<file path="config.mk">
export PLATFORM = ihp-sg13g2
export DESIGN_NAME = wb_spi_master_mc
export DESIGN_NICKNAME = d
export VERILOG_FILES = /design/src/rtl/spi_master_pkg.sv /design/src/rtl/spi_shift_engine.sv /design/src/rtl/wb_spi_master_mc.sv
export SDC_FILE = /design/constraint.sdc
export NUM_CORES = 1
export LEC_CHECK = 0
export ABC_AREA = 1
export BUFFER_PORTS_ARGS = -buffer_cell sg13g2_buf_4
export CAP_MARGIN = 20
export CELL_PAD_IN_SITES_DETAIL_PLACEMENT = 0
export CELL_PAD_IN_SITES_GLOBAL_PLACEMENT = 2
export CORE_AREA = 25 25 236 239
export CTS_BUF_LIST = sg13g2_buf_4 sg13g2_buf_8 sg13g2_buf_16
export CTS_CLUSTER_SIZE = 5
export DETAILED_ROUTE_END_ITERATION = 16
export DIE_AREA = 0 0 261 264
export PLACE_DENSITY = 0.9
export SLEW_MARGIN = 20
export SYNTH_ARGS = -nofsm -noshare
export SYNTH_HDL_FRONTEND = slang
export SYNTH_SLANG_ARGS = --single-unit
</file>
<file path="constraint.sdc">
create_clock -name clock -period 3.2 [get_ports clock]
set_input_delay 0.16 -clock clock [delete_from_list [all_inputs] [get_ports clock]]
set_output_delay 0.16 -clock clock [all_outputs]
set_load 0.02 [all_outputs]
</file>
<file path="src/rtl/spi_master_pkg.sv">
// Shared definitions for the multi-chip-select Wishbone SPI master:
// register indices, CTRL/STATUS bit positions, frame width encoding and FSM states.
package spi_master_pkg;

  localparam logic [2:0] REG_DATA   = 3'd0;
  localparam logic [2:0] REG_CTRL   = 3'd1;
  localparam logic [2:0] REG_DIV    = 3'd2;
  localparam logic [2:0] REG_CS     = 3'd3;
  localparam logic [2:0] REG_STATUS = 3'd4;

  localparam int CTRL_CPHA   = 0;
  localparam int CTRL_CPOL   = 1;
  localparam int CTRL_LSB    = 2;
  localparam int CTRL_WLO    = 3;
  localparam int CTRL_WHI    = 4;
  localparam int CTRL_IRQ_EN = 8;

  // Only the defined CTRL bits are stored; the rest read back as 0.
  localparam logic [8:0] CTRL_MASK = 9'h11F;

  localparam int STAT_BUSY = 0;
  localparam int STAT_DONE = 1;
  localparam int STAT_OVR  = 2;

  localparam logic [1:0] WIDTH_8     = 2'd0;
  localparam logic [1:0] WIDTH_16    = 2'd1;
  localparam logic [1:0] WIDTH_32    = 2'd2;
  localparam logic [1:0] WIDTH_8_ALT = 2'd3;

  typedef enum logic [1:0] {
    ST_IDLE  = 2'd0,
    ST_SHIFT = 2'd1,
    ST_TAIL  = 2'd2
  } spi_state_e;

  // Number of bits in a frame for a CTRL width code.
  function automatic logic [5:0] frame_bits(input logic [1:0] enc);
    case (enc)
      WIDTH_16:             return 6'd16;
      WIDTH_32:             return 6'd32;
      WIDTH_8, WIDTH_8_ALT: return 6'd8;
      default:              return 6'd8;
    endcase
  endfunction

endpackage

</file>
<file path="src/rtl/spi_shift_engine.sv">
// SPI shift engine: half-period divider, IDLE/SHIFT/TAIL sequencer,
// transmit/receive shift registers and edge counter for one frame.
module spi_shift_engine
  import spi_master_pkg::*;
#(
  parameter int DIV_WIDTH = 16
) (
  input  logic                 clock,
  input  logic                 reset_n,
  input  logic                 cpha,
  input  logic                 cpol,
  input  logic                 lsb_first,
  input  logic [1:0]           width_sel,
  input  logic [DIV_WIDTH-1:0] div,
  input  logic                 start,
  input  logic [31:0]          tx_data,
  input  logic                 miso,
  output logic                 busy,
  output logic                 done,
  output logic [31:0]          rx_data,
  output logic                 sclk,
  output logic                 mosi
);

  localparam logic [DIV_WIDTH-1:0] DIV_ONE = DIV_WIDTH'(1);

  spi_state_e           state_q, state_d;
  logic [DIV_WIDTH-1:0] cnt_q;
  logic [6:0]           edge_q;
  logic [31:0]          tx_sr, rx_sr;
  logic [31:0]          load_val, rx_final;
  logic [5:0]           nbits, pad;
  logic                 tick, launch, sample_edge, last_edge;

  function automatic logic head_bit(input logic [31:0] v, input logic lsb);
    return lsb ? v[0] : v[31];
  endfunction

  function automatic logic [31:0] shift_tx(input logic [31:0] v, input logic lsb);
    return lsb ? {1'b0, v[31:1]} : {v[30:0], 1'b0};
  endfunction

  function automatic logic [31:0] shift_rx(input logic [31:0] v, input logic b, input logic lsb);
    return lsb ? {b, v[31:1]} : {v[30:0], b};
  endfunction

  assign nbits = frame_bits(width_sel);
  assign pad   = 6'd32 - nbits;

  // MSB-first frames are left-justified so the head is always bit 31;
  // LSB-first frames are masked so nothing beyond the frame leaks onto MOSI.
  assign load_val = lsb_first ? (tx_data & (32'hFFFF_FFFF >> pad)) : (tx_data << pad);
  assign rx_final = lsb_first ? (rx_sr >> pad) : rx_sr;

  assign tick   = (state_q != ST_IDLE) && (cnt_q == '0);
  assign launch = start && (state_q == ST_IDLE);
  // Even edge index is the leading edge; CPHA picks which edge samples.
  assign sample_edge = (~edge_q[0]) ^ cpha;
  assign last_edge   = (edge_q == ({nbits, 1'b0} - 7'd1));
  assign busy        = (state_q != ST_IDLE);
  assign done        = (state_q == ST_TAIL) && tick;

  // State register.
  always_ff @(posedge clock or negedge reset_n) begin
    if (!reset_n) state_q <= ST_IDLE;
    else          state_q <= state_d;
  end

  // Next-state sequencing: a frame runs 2*W edges then one quiet half-period.
  always_comb begin
    state_d = state_q;
    case (state_q)
      ST_IDLE:  if (launch)            state_d = ST_SHIFT;
      ST_SHIFT: if (tick && last_edge) state_d = ST_TAIL;
      ST_TAIL:  if (tick)              state_d = ST_IDLE;
      default:                         state_d = ST_IDLE;
    endcase
  end

  // Divider, shift registers, SCK/MOSI drive and RX capture.
  always_ff @(posedge clock or negedge reset_n) begin
    if (!reset_n) begin
      cnt_q   <= '0;
      edge_q  <= '0;
      tx_sr   <= '0;
      rx_sr   <= '0;
      rx_data <= '0;
      sclk    <= 1'b0;
      mosi    <= 1'b0;
    end else if (launch) begin
      cnt_q  <= div;
      edge_q <= '0;
      rx_sr  <= '0;
      if (!cpha) begin
        mosi  <= head_bit(load_val, lsb_first);
        tx_sr <= shift_tx(load_val, lsb_first);
      end else begin
        mosi  <= 1'b0;
        tx_sr <= load_val;
      end
    end else if (state_q == ST_IDLE) begin
      sclk <= cpol;
      mosi <= 1'b0;
    end else begin
      cnt_q <= tick ? div : (cnt_q - DIV_ONE);
      if (tick) begin
        if (state_q == ST_SHIFT) begin
          sclk   <= ~sclk;
          edge_q <= edge_q + 7'd1;
          if (sample_edge) begin
            rx_sr <= shift_rx(rx_sr, miso, lsb_first);
          end else begin
            mosi  <= head_bit(tx_sr, lsb_first);
            tx_sr <= shift_tx(tx_sr, lsb_first);
          end
        end else begin
          sclk    <= cpol;
          mosi    <= 1'b0;
          rx_data <= rx_final;
        end
      end
    end
  end

endmodule

</file>
<file path="src/rtl/wb_spi_master_mc.sv">
// Wishbone classic slave wrapping the SPI shift engine: bus decode,
// CTRL/DIV/CS/STATUS registers, overrun detection and the done interrupt.
module wb_spi_master_mc
  import spi_master_pkg::*;
#(
  parameter int NUM_CS    = 4,
  parameter int DIV_WIDTH = 16,
  parameter int DIV_RESET = 24
) (
  input  logic              clock,
  input  logic              reset_n,
  input  logic [2:0]        wb_adr_i,
  input  logic [31:0]       wb_dat_i,
  output logic [31:0]       wb_dat_o,
  input  logic [3:0]        wb_sel_i,
  input  logic              wb_we_i,
  input  logic              wb_cyc_i,
  input  logic              wb_stb_i,
  output logic              wb_ack_o,
  output logic              irq_o,
  output logic              spi_sclk_o,
  output logic              spi_mosi_o,
  input  logic              spi_miso_i,
  output logic [NUM_CS-1:0] spi_cs_n_o
);

  logic [8:0]           ctrl_q;
  logic [DIV_WIDTH-1:0] div_q;
  logic [NUM_CS-1:0]    cs_q;
  logic                 done_q, ovr_q;
  logic                 req, wr, start;
  logic                 eng_busy, eng_done;
  logic [31:0]          rx_data, rdata;
  logic                 unused_sel;

  // Byte enables carry no meaning here: every write is a full word.
  assign unused_sel = ^wb_sel_i;

  assign req   = wb_cyc_i & wb_stb_i & ~wb_ack_o;
  assign wr    = req & wb_we_i;
  assign start = wr && (wb_adr_i == REG_DATA) && !eng_busy;

  assign spi_cs_n_o = ~cs_q;

  spi_shift_engine #(
    .DIV_WIDTH (DIV_WIDTH)
  ) u_engine (
    .clock     (clock),
    .reset_n   (reset_n),
    .cpha      (ctrl_q[CTRL_CPHA]),
    .cpol      (ctrl_q[CTRL_CPOL]),
    .lsb_first (ctrl_q[CTRL_LSB]),
    .width_sel (ctrl_q[CTRL_WHI:CTRL_WLO]),
    .div       (div_q),
    .start     (start),
    .tx_data   (wb_dat_i),
    .miso      (spi_miso_i),
    .busy      (eng_busy),
    .done      (eng_done),
    .rx_data   (rx_data),
    .sclk      (spi_sclk_o),
    .mosi      (spi_mosi_o)
  );

  // Read mux; unmapped words read as zero.
  always_comb begin
    rdata = '0;
    case (wb_adr_i)
      REG_DATA:   rdata = rx_data;
      REG_CTRL:   rdata[8:0] = ctrl_q;
      REG_DIV:    rdata[DIV_WIDTH-1:0] = div_q;
      REG_CS:     rdata[NUM_CS-1:0] = cs_q;
      REG_STATUS: begin
        rdata[STAT_BUSY] = eng_busy;
        rdata[STAT_DONE] = done_q;
        rdata[STAT_OVR]  = ovr_q;
      end
      default:    rdata = '0;
    endcase
  end

  // Single-cycle ack with the read data registered alongside it.
  always_ff @(posedge clock or negedge reset_n) begin
    if (!reset_n) begin
      wb_ack_o <= 1'b0;
      wb_dat_o <= '0;
    end else begin
      wb_ack_o <= req;
      wb_dat_o <= (req && !wb_we_i) ? rdata : '0;
    end
  end

  // Configuration registers; CTRL and DIV are frozen while a frame runs.
  always_ff @(posedge clock or negedge reset_n) begin
    if (!reset_n) begin
      ctrl_q <= '0;
      div_q  <= DIV_WIDTH'(DIV_RESET);
      cs_q   <= '0;
    end else if (wr) begin
      if ((wb_adr_i == REG_CTRL) && !eng_busy) ctrl_q <= wb_dat_i[8:0] & CTRL_MASK;
      if ((wb_adr_i == REG_DIV) && !eng_busy)  div_q  <= wb_dat_i[DIV_WIDTH-1:0];
      if (wb_adr_i == REG_CS)                  cs_q   <= wb_dat_i[NUM_CS-1:0];
    end
  end

  // Sticky status flags; a completing frame beats a same-cycle clear of done.
  always_ff @(posedge clock or negedge reset_n) begin
    if (!reset_n) begin
      done_q <= 1'b0;
      ovr_q  <= 1'b0;
    end else begin
      if (eng_done)
        done_q <= 1'b1;
      else if (wr && (wb_adr_i == REG_STATUS) && wb_dat_i[STAT_DONE])
        done_q <= 1'b0;
      if (wr && (wb_adr_i == REG_DATA) && eng_busy)
        ovr_q <= 1'b1;
      else if (wr && (wb_adr_i == REG_STATUS) && wb_dat_i[STAT_OVR])
        ovr_q <= 1'b0;
    end
  end

  // Level interrupt, one cycle behind the done flag.
  always_ff @(posedge clock or negedge reset_n) begin
    if (!reset_n) irq_o <= 1'b0;
    else          irq_o <= done_q & ctrl_q[CTRL_IRQ_EN];
  end

endmodule

</file>
==> results by group, run 1 <==
STA
  • Final hold vios: 0
  • Tcrit/Tclk final: 0.842
  • Unrepaired setup endpoints after global routing: no
  • Slew @ Worst Pin: about 620 ps
  • Pins over their fanout limit: 1
  • Worst Skew: a little under 9 ps
  • Max Clk Rate: about 0.37 GHz
  • Fin. max-slew vios: 0
  • Crit path time final: approximately 2700 ps
  • Final Setup Violations: 0
  • Setup TNS: 0 ps
  • Relative slew slack: 0.754

Clock network
  • Clk sinks: 185
  • H-Tree Depth: 5
  • Skew-Pair Late Insertion Delay: ~370 ps
  • Clk buf depth: 3
  • TritonCTS clock tree: built
  • Post_cts resized: 0
  • Clk pin slew, worst setup/hold paths: ~30 ps
  • Total CTS buffers: slightly below 50
  • Root buffer cell: buf_8

Global route
  • Initial antenna violation count: 0
  • Tot GR Track Use: 0.0792
  • GRT overflow: 0
  • Largest net degree at the start of global routing: 17
  • First-pass GRT wire length: 64300 um
  • Vias in the first global route: between 9000 and 10000

Route
  • DRT iter0 DRCs: 509
  • Remaining DRCs: 0
  • Drt via density: between 6 and 7
  • Drt pass-1 iters: 4
  • Metal3 wire len: 19200 um
  • Vias: between 9000 and 10000
  • Post-DRT Antenna Nets: 0
  • WL/cell: between 20 and 30 um
  • Metal4 WL post-DR: 1210 um
  • WL Metal2: 20800 um
  • Routed wire length: between 40000 and 50000 um

Power and ir drop
  • Total Power: about 0.0076 W
  • Clock group share of total power: 0.291
  • VDD IR-drop max: 8.03 mV
  • PD cells: between 300 and 400 nW/um^2
  • Int Power: 0.00584 W
  • Switch Pwr: 0.00179 W
  • Seq pwr share: 0.527
  • Sw Share: 0.234
  • Static Leak: approximately 1500 nW
  • Comb pwr share: 0.183

Finish
  • Layout area overhead: 17.0%
  • Nets: ~1600
  • Antenna Cells: 0
  • Share of layout cells above drive strength 1: 0.0915

Synth
  • Seq/Total Area, Yosys: 0.490
  • XOR/XNOR Fraction of Synth Area: 0.0110
  • Post-synthesis compound-gate area fraction: 0.158
  • Largest family of logic cells by synthesized area: simple AND/OR/NAND/NOR gates
  • Mux cell area share after synthesis: 0.0118
  • Syn avg cell area: around 14 um^2
  • Synth Flop Type: dfrbpq_1
  • FF+latch count, synth: 185
  • Ys Warns: 1
  • Syn Inst Count: approximately 1300
  • Post-synthesis simple-gate area fraction: 0.246
  • Synthesized area: around 18000 um^2
  • Cell variety after synth: 28
  • Synthesized Nets: approximately 1400

Critical path
  • Register-to-register setup slack: 540 ps
  • Crit path to: u_engine.tx_sr[21]
  • Crit path cell chain: dlygate4sd3_1 -> buf_4 -> nand2_1 -> dlygate4sd3_1 -> nor2_1 -> and2_1 -> nand2_1 -> nor2_1 -> inv_1 -> buf_1 -> buf_1 -> buf_1 -> buf_1 -> buf_1 -> nand2b_1 -> nand3_1 -> nand2_1 -> nand2_1
  • R2R depth: 13
  • Critical Path RT: around 3500 ps
  • Crit path from: wb_cyc_i
  • Nature of the critical path endpoint: flop
  • Crit path max fanout: 8
  • CP peak stage delay: between 300 and 400 ps
  • Reg-to-reg endpoint: u_engine.cnt_q[1]
  • CP startpoint kind: primary input
  • Worst r2r src: u_engine.cnt_q[0]
  • Worst Path Arrival: 2950 ps
  • Crit path top cell by count: buf_1
  • CP top delay family: buffers and inverters
  • Levels on crit path: 18
  • Critical path buffers and inverters: 9
  • Crit Path Class: primary input to flop
  • Critical path's slowest cell: dlygate4sd3_1

Place
  • Placer Congestion: around 0.51
  • Post-DP HPWL: between 30000 and 40000 um
  • I/O Buffers: 80

Floorplan
  • IO Pins: 85
  • Die width: ~260 um
  • Die height: around 260 um
  • Initial core utilization: 0.415
  • Rows: 56
  • Die area: roughly 69000 um^2
  • Core area: around 45000 um^2
  • Tap Count: 0

Worst hold path
  • Hold Crit Class: primary input to flop

Status
  • Failing checks: fanout limit
  • Status: finished with violations

Run
  • Max cap viols: 0
[power by group through the flow]
| stage | registers [W] | clock network [W] | logic (W) |
|---|---|---|---|
| finish | 0.00402 | 0.00222 | 0.00139 |
| global route | 0.00406 | 0.00235 | 0.00158 |
| CTS | 0.00402 | 0.00224 | 0.00139 |
| detailed placement | 0.00405 | 0 | 0.00137 |
| global placement | 0.00404 | 0 | 0.00137 |
| floorplan | 0.00395 | 0 | 0.00100 |
[worst min path at each step]
stage / end / slack [ps] / from / cells past startpoint
floorplan: div_q[3] / 240 / wb_dat_i[3] / 1
global placement: wb_ack_o / 270 / wb_ack_o / 1
detailed placement: wb_dat_o[20] / 280 / u_engine.rx_data[20] / 2
CTS: div_q[14] / 6 / wb_dat_i[14] / 3
global route: div_q[14] / 10 / wb_dat_i[14] / 3
finish: div_q[13] / 30 / wb_dat_i[13] / 3
[what timing repair did]
item	CTS	global route
hold buffers	5	0
setup buffers	0	0
endpoints found under the hold margin	6	0
[cells in the mapped netlist, types with 4 or more instances]
library cell,count,share of area
nor2_1,70,0.027
nor3_1,32,0.016
buf_1,65,0.026
and2_1,4,0.0020
xnor2_1,11,0.0086
nor2b_1,19,0.0093
a21oi_1,64,0.031
nand3_1,89,0.044
buf_2,15,0.0074
o21ai_1,203,0.10
a221oi_1,8,0.0063
mux2_1,12,0.012
nand2_1,301,0.12
a22oi_1,36,0.021
dfrbpq_1,185,0.49
inv_1,148,0.044
nand2b_1,42,0.021
[flip-flops by register name, indices dropped and copies added, names as in the netlist, 2 cells and up]
signal,flops
u_engine.rx_data,32
u_engine.rx_sr,32
u_engine.tx_sr,32
wb_dat_o,32
div_q,16
u_engine.cnt_q,16
u_engine.edge_q,7
ctrl_q,6
cs_q,4
u_engine.state_q,2
[cell type report]
class,instances,area [um^2]
Inverter,149,813
Clock inverter,7,38.1
Timing Repair Buffer,233,2320
Clock buffer,49,1500
Sequential cell,185,9060
Fill cell,2721,22900
Multi-Input combinational cell,907,7890
[layer usage]
layer | vias up | GRT usage
Metal1 | 4904 | -
Metal2 | 4229 | 0.189
Metal3 | 156 | 0.133
Metal5 | - | 0
Metal4 | 2 | 0.00158
[cell families after synthesis]
| logic type | count (synthesis) |
|---|---|
| AND/OR/NAND/NOR | 570 |
| AO/OA/AOI/OAI | 311 |
| buffers and inverters | 235 |
| flip-flops | 185 |
| XOR/XNOR | 14 |
| multiplexers | 12 |
[metrics by stage]
step | worst slack (ps) | util | instance area (um^2) | std cells | hold slack [ps]
2_1_floorplan | 1150 | - | 18500 | 1327 | 241
3_3_place_gp | 617 | 0.450 | 20000 | 1469 | 270
3_5_place_dp | 534 | 0.450 | 20000 | 1469 | 278
4_1_cts | 508 | 0.486 | 21600 | 1530 | 6.25
5_1_grt | 237 | 0.486 | 21600 | 1530 | 10.6
6_report | 504 | 0.486 | 21600 | 1530 | 33.9
[placed cells by master, fill, tap and decap left out]
cell           count
a21oi_1           64
a221oi_1           8
a22oi_1           36
and2_1             4
buf_1            145
buf_16            16
buf_2              3
buf_4             80
buf_8             33
dfrbpq_1         185
dlygate4sd3_1      5
inv_1            155
inv_2              1
mux2_1            12
nand2_1          301
nand2_2            2
nand2b_1          42
nand3_1           89
nand3b_1           1
nand4_1            2
nor2_1            70
nor2_2             2
nor2b_1           19
nor3_1            32
nor3_2             3
nor4_1             2
o21ai_1          203
or3_1              1
xnor2_1           11
xor2_1             3
[worst register-to-register path: cells and delay by family (launching register included)]
kind / cells / stage delay [ps]
buffers and inverters: 2 / 420
AND/OR/NAND/NOR: 11 / 1910
flip-flops: 1 / 200
Note: power is estimated with default switching activity, not from simulation.
==> run 2, diff against run 1 <==
CORE_AREA = 25 25 244 247   (was 25 25 236 239)
DIE_AREA = 0 0 269 272   (was 0 0 261 264)
PLACE_DENSITY = 0.84   (was 0.9)
clock period = 2.7 ns   (was 3.2 ns; I/O delays follow)
==> results by group, run 2 (synthesized netlist as in run 1, its figures left out) <==
Status
  • Status: finished with violations
  • Failing checks: fanout limit

Critical path
  • CP peak stage delay: 380 ps (about the same)
  • Crit Path Class: primary input to flop
  • Nature of the critical path endpoint: flop
  • Crit path max fanout: 8 (unchanged)
  • CP top delay family: buffers and inverters
  • CP startpoint kind: primary input
  • Crit path cell chain: dlygate4sd3_1 -> buf_4 -> nand2_1 -> dlygate4sd3_1 -> nor2_1 -> and2_1 -> nand2_1 -> nor2_1 -> inv_1 -> buf_1 -> buf_1 -> buf_1 -> buf_1 -> nand2b_1 -> nand3_1 -> nand2_1 -> nand2_1
  • Worst Path Arrival: 2650 ps (-300 ps)
  • Critical path's slowest cell: dlygate4sd3_1
  • Critical Path RT: 2950 ps (-500 ps)
  • Critical path buffers and inverters: 8 (-1)

STA
  • Final Setup Violations: 0 (unchanged)
  • Max Clk Rate: around 0.42 GHz
  • Worst Skew: 9.12 ps (+0.264 ps)
  • Slew @ Worst Pin: 423 ps (-193 ps)
  • Final hold vios: 0 (unchanged)
  • Unrepaired setup endpoints after global routing: no
  • Fin. max-slew vios: 0 (unchanged)
  • Crit path time final: 2400 ps
  • Relative slew slack: 0.831 (+0.0768)
  • Setup TNS: 0 ps (unchanged)
  • Pins over their fanout limit: 1 (unchanged)
  • Tcrit/Tclk final: 0.888
  • Final worst-path setup slack: 301 ps (-203 ps)
  • Hold slack: 19.7 ps (-14.3 ps)

Floorplan
  • Rows: 58 (+3.6%)
  • Core area: 47900 um^2 (+7.6%)
  • Tap Count: 0 (unchanged)
  • IO Pins: 85 (unchanged)
  • Die width: 269 um (+3.1%)
  • Die height: 272 um (+3.0%)
  • Die area: 73200 um^2 (+6.2%)
  • Initial core utilization: 0.386 (-0.0293)

Route
  • Remaining DRCs: 0 (unchanged)
  • WL/cell: 27.3 um (+1.2%)
  • Routed wire length: 41900 um (+1.6%)
  • DRT iter0 DRCs: 570 (+12%)
  • DR top layer: Metal4
  • Post-DRT Antenna Nets: 0 (unchanged)
  • Drt via density: 6.03 (-0.67%)
  • Metal4 WL post-DR: 852 um (-30%)
  • Drt pass-1 iters: 4 (unchanged)
  • Metal3 wire len: 20300 um (+5.8%)
  • WL Metal2: 20700 um (-0.45%)
  • Vias: 9265 (-0.28%)

Clock network
  • Clk sinks: 185 (unchanged)
  • Total CTS buffers: 49 (unchanged)
  • Clk pin slew, worst setup/hold paths: 30 ps (about the same)
  • Clk buf depth: 3 (unchanged)
  • Root buffer cell: buf_8
  • H-Tree Depth: 5 (unchanged)
  • Skew-Pair Late Insertion Delay: 370 ps (about the same)
  • Setup Fix Bufs, Post-CTS: 0 (unchanged)
  • TritonCTS clock tree: built

Power and ir drop
  • Comb pwr share: 0.182 (about the same)
  • Int Power: 0.00693 W (+19%)
  • Sw Share: 0.235 (+0.000644)
  • PD cells: 415 nW/um^2 (+18%)
  • VDD IR-drop max: 10.1 mV (+26%)
  • Static Leak: 1740 nW (+14%)
  • Clock group share of total power: 0.291 (about the same)
  • Switch Pwr: 0.00213 W (+19%)
  • Seq pwr share: 0.527 (about the same)

Global route
  • Largest net degree at the start of global routing: 17 (unchanged)
  • First-pass GRT wire length: 65100 um (+1.2%)
  • Initial antenna violation count: 0 (unchanged)
  • GRT overflow: 0 (unchanged)
  • Tot GR Track Use: 0.0760 (-0.00329)
  • Vias in the first global route: 9817 (+2.0%)

Finish
  • Most frequent cells in the layout: nand2_1, o21ai_1, dfrbpq_1
  • Share of layout cells above drive strength 1: 0.0970 (+0.00550)
  • Commonest non-fill, non-tap cell in the layout: nand2_1
  • Layout area overhead: 18.1%
  • Antenna Cells: 0 (unchanged)
  • Layout filler cell count: 2950 (+8.4%)
  • Final Util: 0.456 (-0.0299)
  • Reg area: 9060 um^2 (unchanged)
  • Multi-input logic area: 7890 um^2 (unchanged)
  • Nets: 1576 (+0.38%)
  • Fin cells: 1536 (+0.39%)

Place
  • Post-DP HPWL: 33100 um (+2.6%)
  • Placer Congestion: 0.505 (-1.3%)
  • Placed Cells incl. Taps: 1471 (+0.14%)
  • I/O Buffers: 80 (unchanged)
  • Pre-CTS setup slack: 295 ps (-239 ps)

Worst hold path
  • Hold Crit Class: primary input to flop

Run
  • Max cap viols: 0 (unchanged)
==> run 2: cell type report <==
cell class              count  area share
flip-flops and latches    185       0.415
multi-input cells         907       0.361
clock buffers              49      0.0689
repair buffers            239       0.116
clock inverters             7     0.00174
inverters                 149      0.0372
==> run 2: metrics by stage <==
stage	cell area, um^2	power [W]
global placement	20200	0.00644
detailed placement	20200	0.00644
global route	21800	0.00948
finish	21800	0.00906
CTS	21800	0.00909
floorplan	18500	0.00587
==> run 2: per-layer routing <==
layer   vias up  track usage
Metal3      138        0.133
Metal4        0     0.000891
Metal2     4227        0.174
Metal5        -            0
Metal1     4900            -
==> run 2: power by group through the flow <==
stage	clock network [W]	registers (W)	logic, W
2_1_floorplan	0	0.00468	0.00119
3_3_place_gp	0	0.00481	0.00163
3_5_place_dp	0	0.00481	0.00163
4_1_cts	0.00266	0.00478	0.00165
5_1_grt	0.00277	0.00483	0.00187
6_report	0.00264	0.00477	0.00165
==> run 2: tightest hold or removal path: cells and delay by family <==
family	cells	cell delay, ps
compound gates	1	80
buf+inv	2	140
==> run 2: path summary, 6_finish.rpt <==
check,depth (start not counted),slack (ps),from,end
worst max-delay path,17,300,wb_cyc_i,u_engine.tx_sr[18]
worst min-delay path,3,20,wb_dat_i[11],div_q[11]
worst max register to register,14,320,u_engine.cnt_q[0],u_engine.rx_sr[10]
worst min register to register,2,290,u_engine.rx_data[25],wb_dat_o[25]
max in group asynchronous,6,1500,reset_n,u_engine.rx_data[10]
min in group asynchronous,2,370,reset_n,u_engine.rx_sr[13]
==> run 2: repair_timing <==
item / CTS / global route
endpoints found under the hold margin: 10 / 0
hold buffers: 9 / 0
gates resized for setup: 0 / 0
==> run 3, diff against run 2 <==
==> constraint.sdc (replaced) <==
create_clock -name clock -period 2.7 [get_ports clock]
set_input_delay 0.405 -clock clock [delete_from_list [all_inputs] [get_ports clock]]
set_output_delay 0.405 -clock clock [all_outputs]
set_load 0.02 [all_outputs]
==> results by group, run 3 (synthesized netlist as in run 1, its figures left out) <==
Power and ir drop
  • Sw Share: 0.236 (+0.00124)
  • VDD IR-drop max: 11.6 mV (+15%)
  • PD cells: 419 nW/um^2 (+1.0%)
  • Comb pwr share: 0.183 (about the same)
  • Int Power: 0.00692 W (-0.12%)
  • Static Leak: 1740 nW (+0.17%)
  • Total Power: 0.00907 W (about the same)
  • Seq pwr share: 0.526 (about the same)
  • Switch Pwr: 0.00214 W (+0.57%)
  • Clock group share of total power: 0.292 (about the same)

Critical path
  • Crit path cell chain: nor2_2 -> nand3_1 -> nor3_2 -> nand3_1 -> nor3_2 -> nand3_1 -> nor3_2 -> nand2_1 -> nor2_1 -> nand2_1 -> buf_1 -> buf_1 -> mux2_1
  • Critical Path RT: 2950 ps (about the same)
  • Nature of the critical path endpoint: flop
  • Crit path from: u_engine.cnt_q[0]
  • CP peak stage delay: 200 ps (-180 ps)
  • CP startpoint kind: flop
  • Crit path max fanout: 8 (unchanged)
  • Crit Path Class: flop to flop
  • Critical path buffers and inverters: 2 (-6)
  • Worst r2r src: u_engine.cnt_q[0]
  • CP top delay family: simple AND/OR/NAND/NOR gates
  • Worst Path Arrival: 2520 ps (-130 ps)
  • Critical path's slowest cell: dfrbpq_1

Global route
  • Vias in the first global route: 9633 (-1.9%)
  • First-pass GRT wire length: 65300 um (+0.43%)
  • Tot GR Track Use: 0.0763 (+0.000378)
  • Largest net degree at the start of global routing: 17 (unchanged)
  • Initial antenna violation count: 0 (unchanged)
  • GRT overflow: 0 (unchanged)

Floorplan
  • Tap Count: 0 (unchanged)
  • Core area: 47900 um^2 (unchanged)
  • Die width: 269 um (unchanged)
  • Die height: 272 um (unchanged)
  • Die area: 73200 um^2 (unchanged)
  • Initial core utilization: 0.386 (unchanged)
  • IO Pins: 85 (unchanged)
  • Rows: 58 (unchanged)

Worst hold path
  • HP Start: wb_cyc_i
  • Hold Crit Class: primary input to flop

Place
  • Placer Congestion: 0.506 (+0.18%)
  • Pre-CTS setup slack: 347 ps (+52.7 ps)
  • Post-DP HPWL: 33400 um (+0.68%)
  • Placed cell area: 20100 um^2 (-0.33%)
  • I/O Buffers: 80 (unchanged)

STA
  • Pins over their fanout limit: 1 (unchanged)
  • Crit path time final: 2270 ps (-128 ps)
  • Setup TNS: 0 ps (unchanged)
  • Max Clk Rate: 0.440 GHz (+5.6%)
  • Worst Skew: 7.04 ps (-2.08 ps)
  • Final worst-path setup slack: 429 ps (+128 ps)
  • Relative slew slack: 0.831 (about the same)
  • Final Setup Violations: 0 (unchanged)
  • Tcrit/Tclk final: 0.841 (-0.0474)
  • Unrepaired setup endpoints after global routing: no
  • Final hold vios: 0 (unchanged)
  • Slew @ Worst Pin: 425 ps (+1.44 ps)
  • Hold slack: 210 ps (+190 ps)
  • Fin. max-slew vios: 0 (unchanged)

Clock network
  • Total CTS buffers: 49 (unchanged)
  • Post_cts resized: 0 (unchanged)
  • TritonCTS clock tree: built
  • Hold_buf cts: 0 (-9)
  • H-Tree Depth: 5 (unchanged)
  • Skew-Pair Late Insertion Delay: 370 ps (about the same)
  • Root buffer cell: buf_8
  • Clk buf depth: 3 (unchanged)
  • Clk sinks: 185 (unchanged)
  • Clk pin slew, worst setup/hold paths: 30 ps (about the same)
  • Setup Fix Bufs, Post-CTS: 0 (unchanged)

Finish
  • Antenna Cells: 0 (unchanged)
  • Final Cell Area: 21600 um^2 (-0.98%)
  • Most frequent cells in the layout: nand2_1, o21ai_1, dfrbpq_1
  • Nets: 1568 (-0.51%)
  • Multi-input logic area: 7890 um^2 (unchanged)
  • Commonest non-fill, non-tap cell in the layout: nand2_1
  • Reg area: 9060 um^2 (unchanged)
  • Layout filler cell count: 2982 (+1.1%)
  • Layout area overhead: 17.0%
  • Share of layout cells above drive strength 1: 0.100 (+0.00313)

Status
  • Failing checks: fanout limit
  • Status: finished with violations

Route
  • Routed wire length: 42100 um (+0.53%)
  • DRT iter0 DRCs: 498 (-13%)
  • WL/cell: 27.6 um (+1.1%)
  • Post-DRT Antenna Nets: 0 (unchanged)
  • Remaining DRCs: 0 (unchanged)
  • Drt via density: 6.05 (+0.25%)
  • Vias: 9240 (-0.27%)
  • Drt pass-1 iters: 5 (+1)

Run
  • Max cap viols: 0 (unchanged)
==> run 3: cell types whose count changed in the layout (fill, tap and decap cells not counted), sizes merged <==
| cell | delta |
|---|---|
| buf | +1 |
| dlygate4sd3 | -9 |
==> run 3: power groups by stage <==
stage	clock network (W)	registers [W]	logic, W
after global placement	0	0.00480	0.00164
final	0.00264	0.00477	0.00166
after global routing	0.00278	0.00482	0.00188
after detailed placement	0	0.00480	0.00164
after floorplan	0	0.00468	0.00119
after CTS	0.00267	0.00477	0.00166
==> run 3: worst paths after layout <==
path / cells after the start / end / slack, ps
max: 13 / u_engine.rx_data[4] / 430
min: 3 / wb_ack_o / 210
max reg2reg: 13 / u_engine.rx_data[4] / 430
min reg2reg: 1 / wb_ack_o / 280
max in group asynchronous: 4 / done_q / 1710
min in group asynchronous: 1 / ctrl_q[4] / 260
==> run 3: worst register-to-register path, stage by stage (launching register included) <==
cell and delay (ps):
dfrbpq_1 200, nor2_2 90, nand3_1 200, nor3_2 180, nand3_1 150, nor3_2 120
nand3_1 120, nor3_2 160, nand2_1 110, nor2_1 120, nand2_1 170, buf_1 180
buf_1 190, mux2_1 170
==> run 3: cell type report <==
cell class                 instances  area share
inverter                         149      0.0376
multi-input combinational        907       0.365
clock buffer                      49      0.0695
sequential                       185       0.419
timing repair buffer             231       0.107
clock inverter                     7     0.00176
==> run 3: per-layer routing <==
metal	vias up	wire length, um	global-route usage
Metal1	4885	-	-
Metal2	4179	20800	0.179
Metal3	172	20200	0.131
Metal4	4	1150	0
Metal5	-	31	0
==> run 3: per-stage QoR <==
stage / instances / utilization
after CTS: 1528 / 0.452
final: 1528 / 0.452
after global placement: 1472 / 0.420
after floorplan: 1327 / -
after detailed placement: 1472 / 0.420
after global routing: 1528 / 0.452
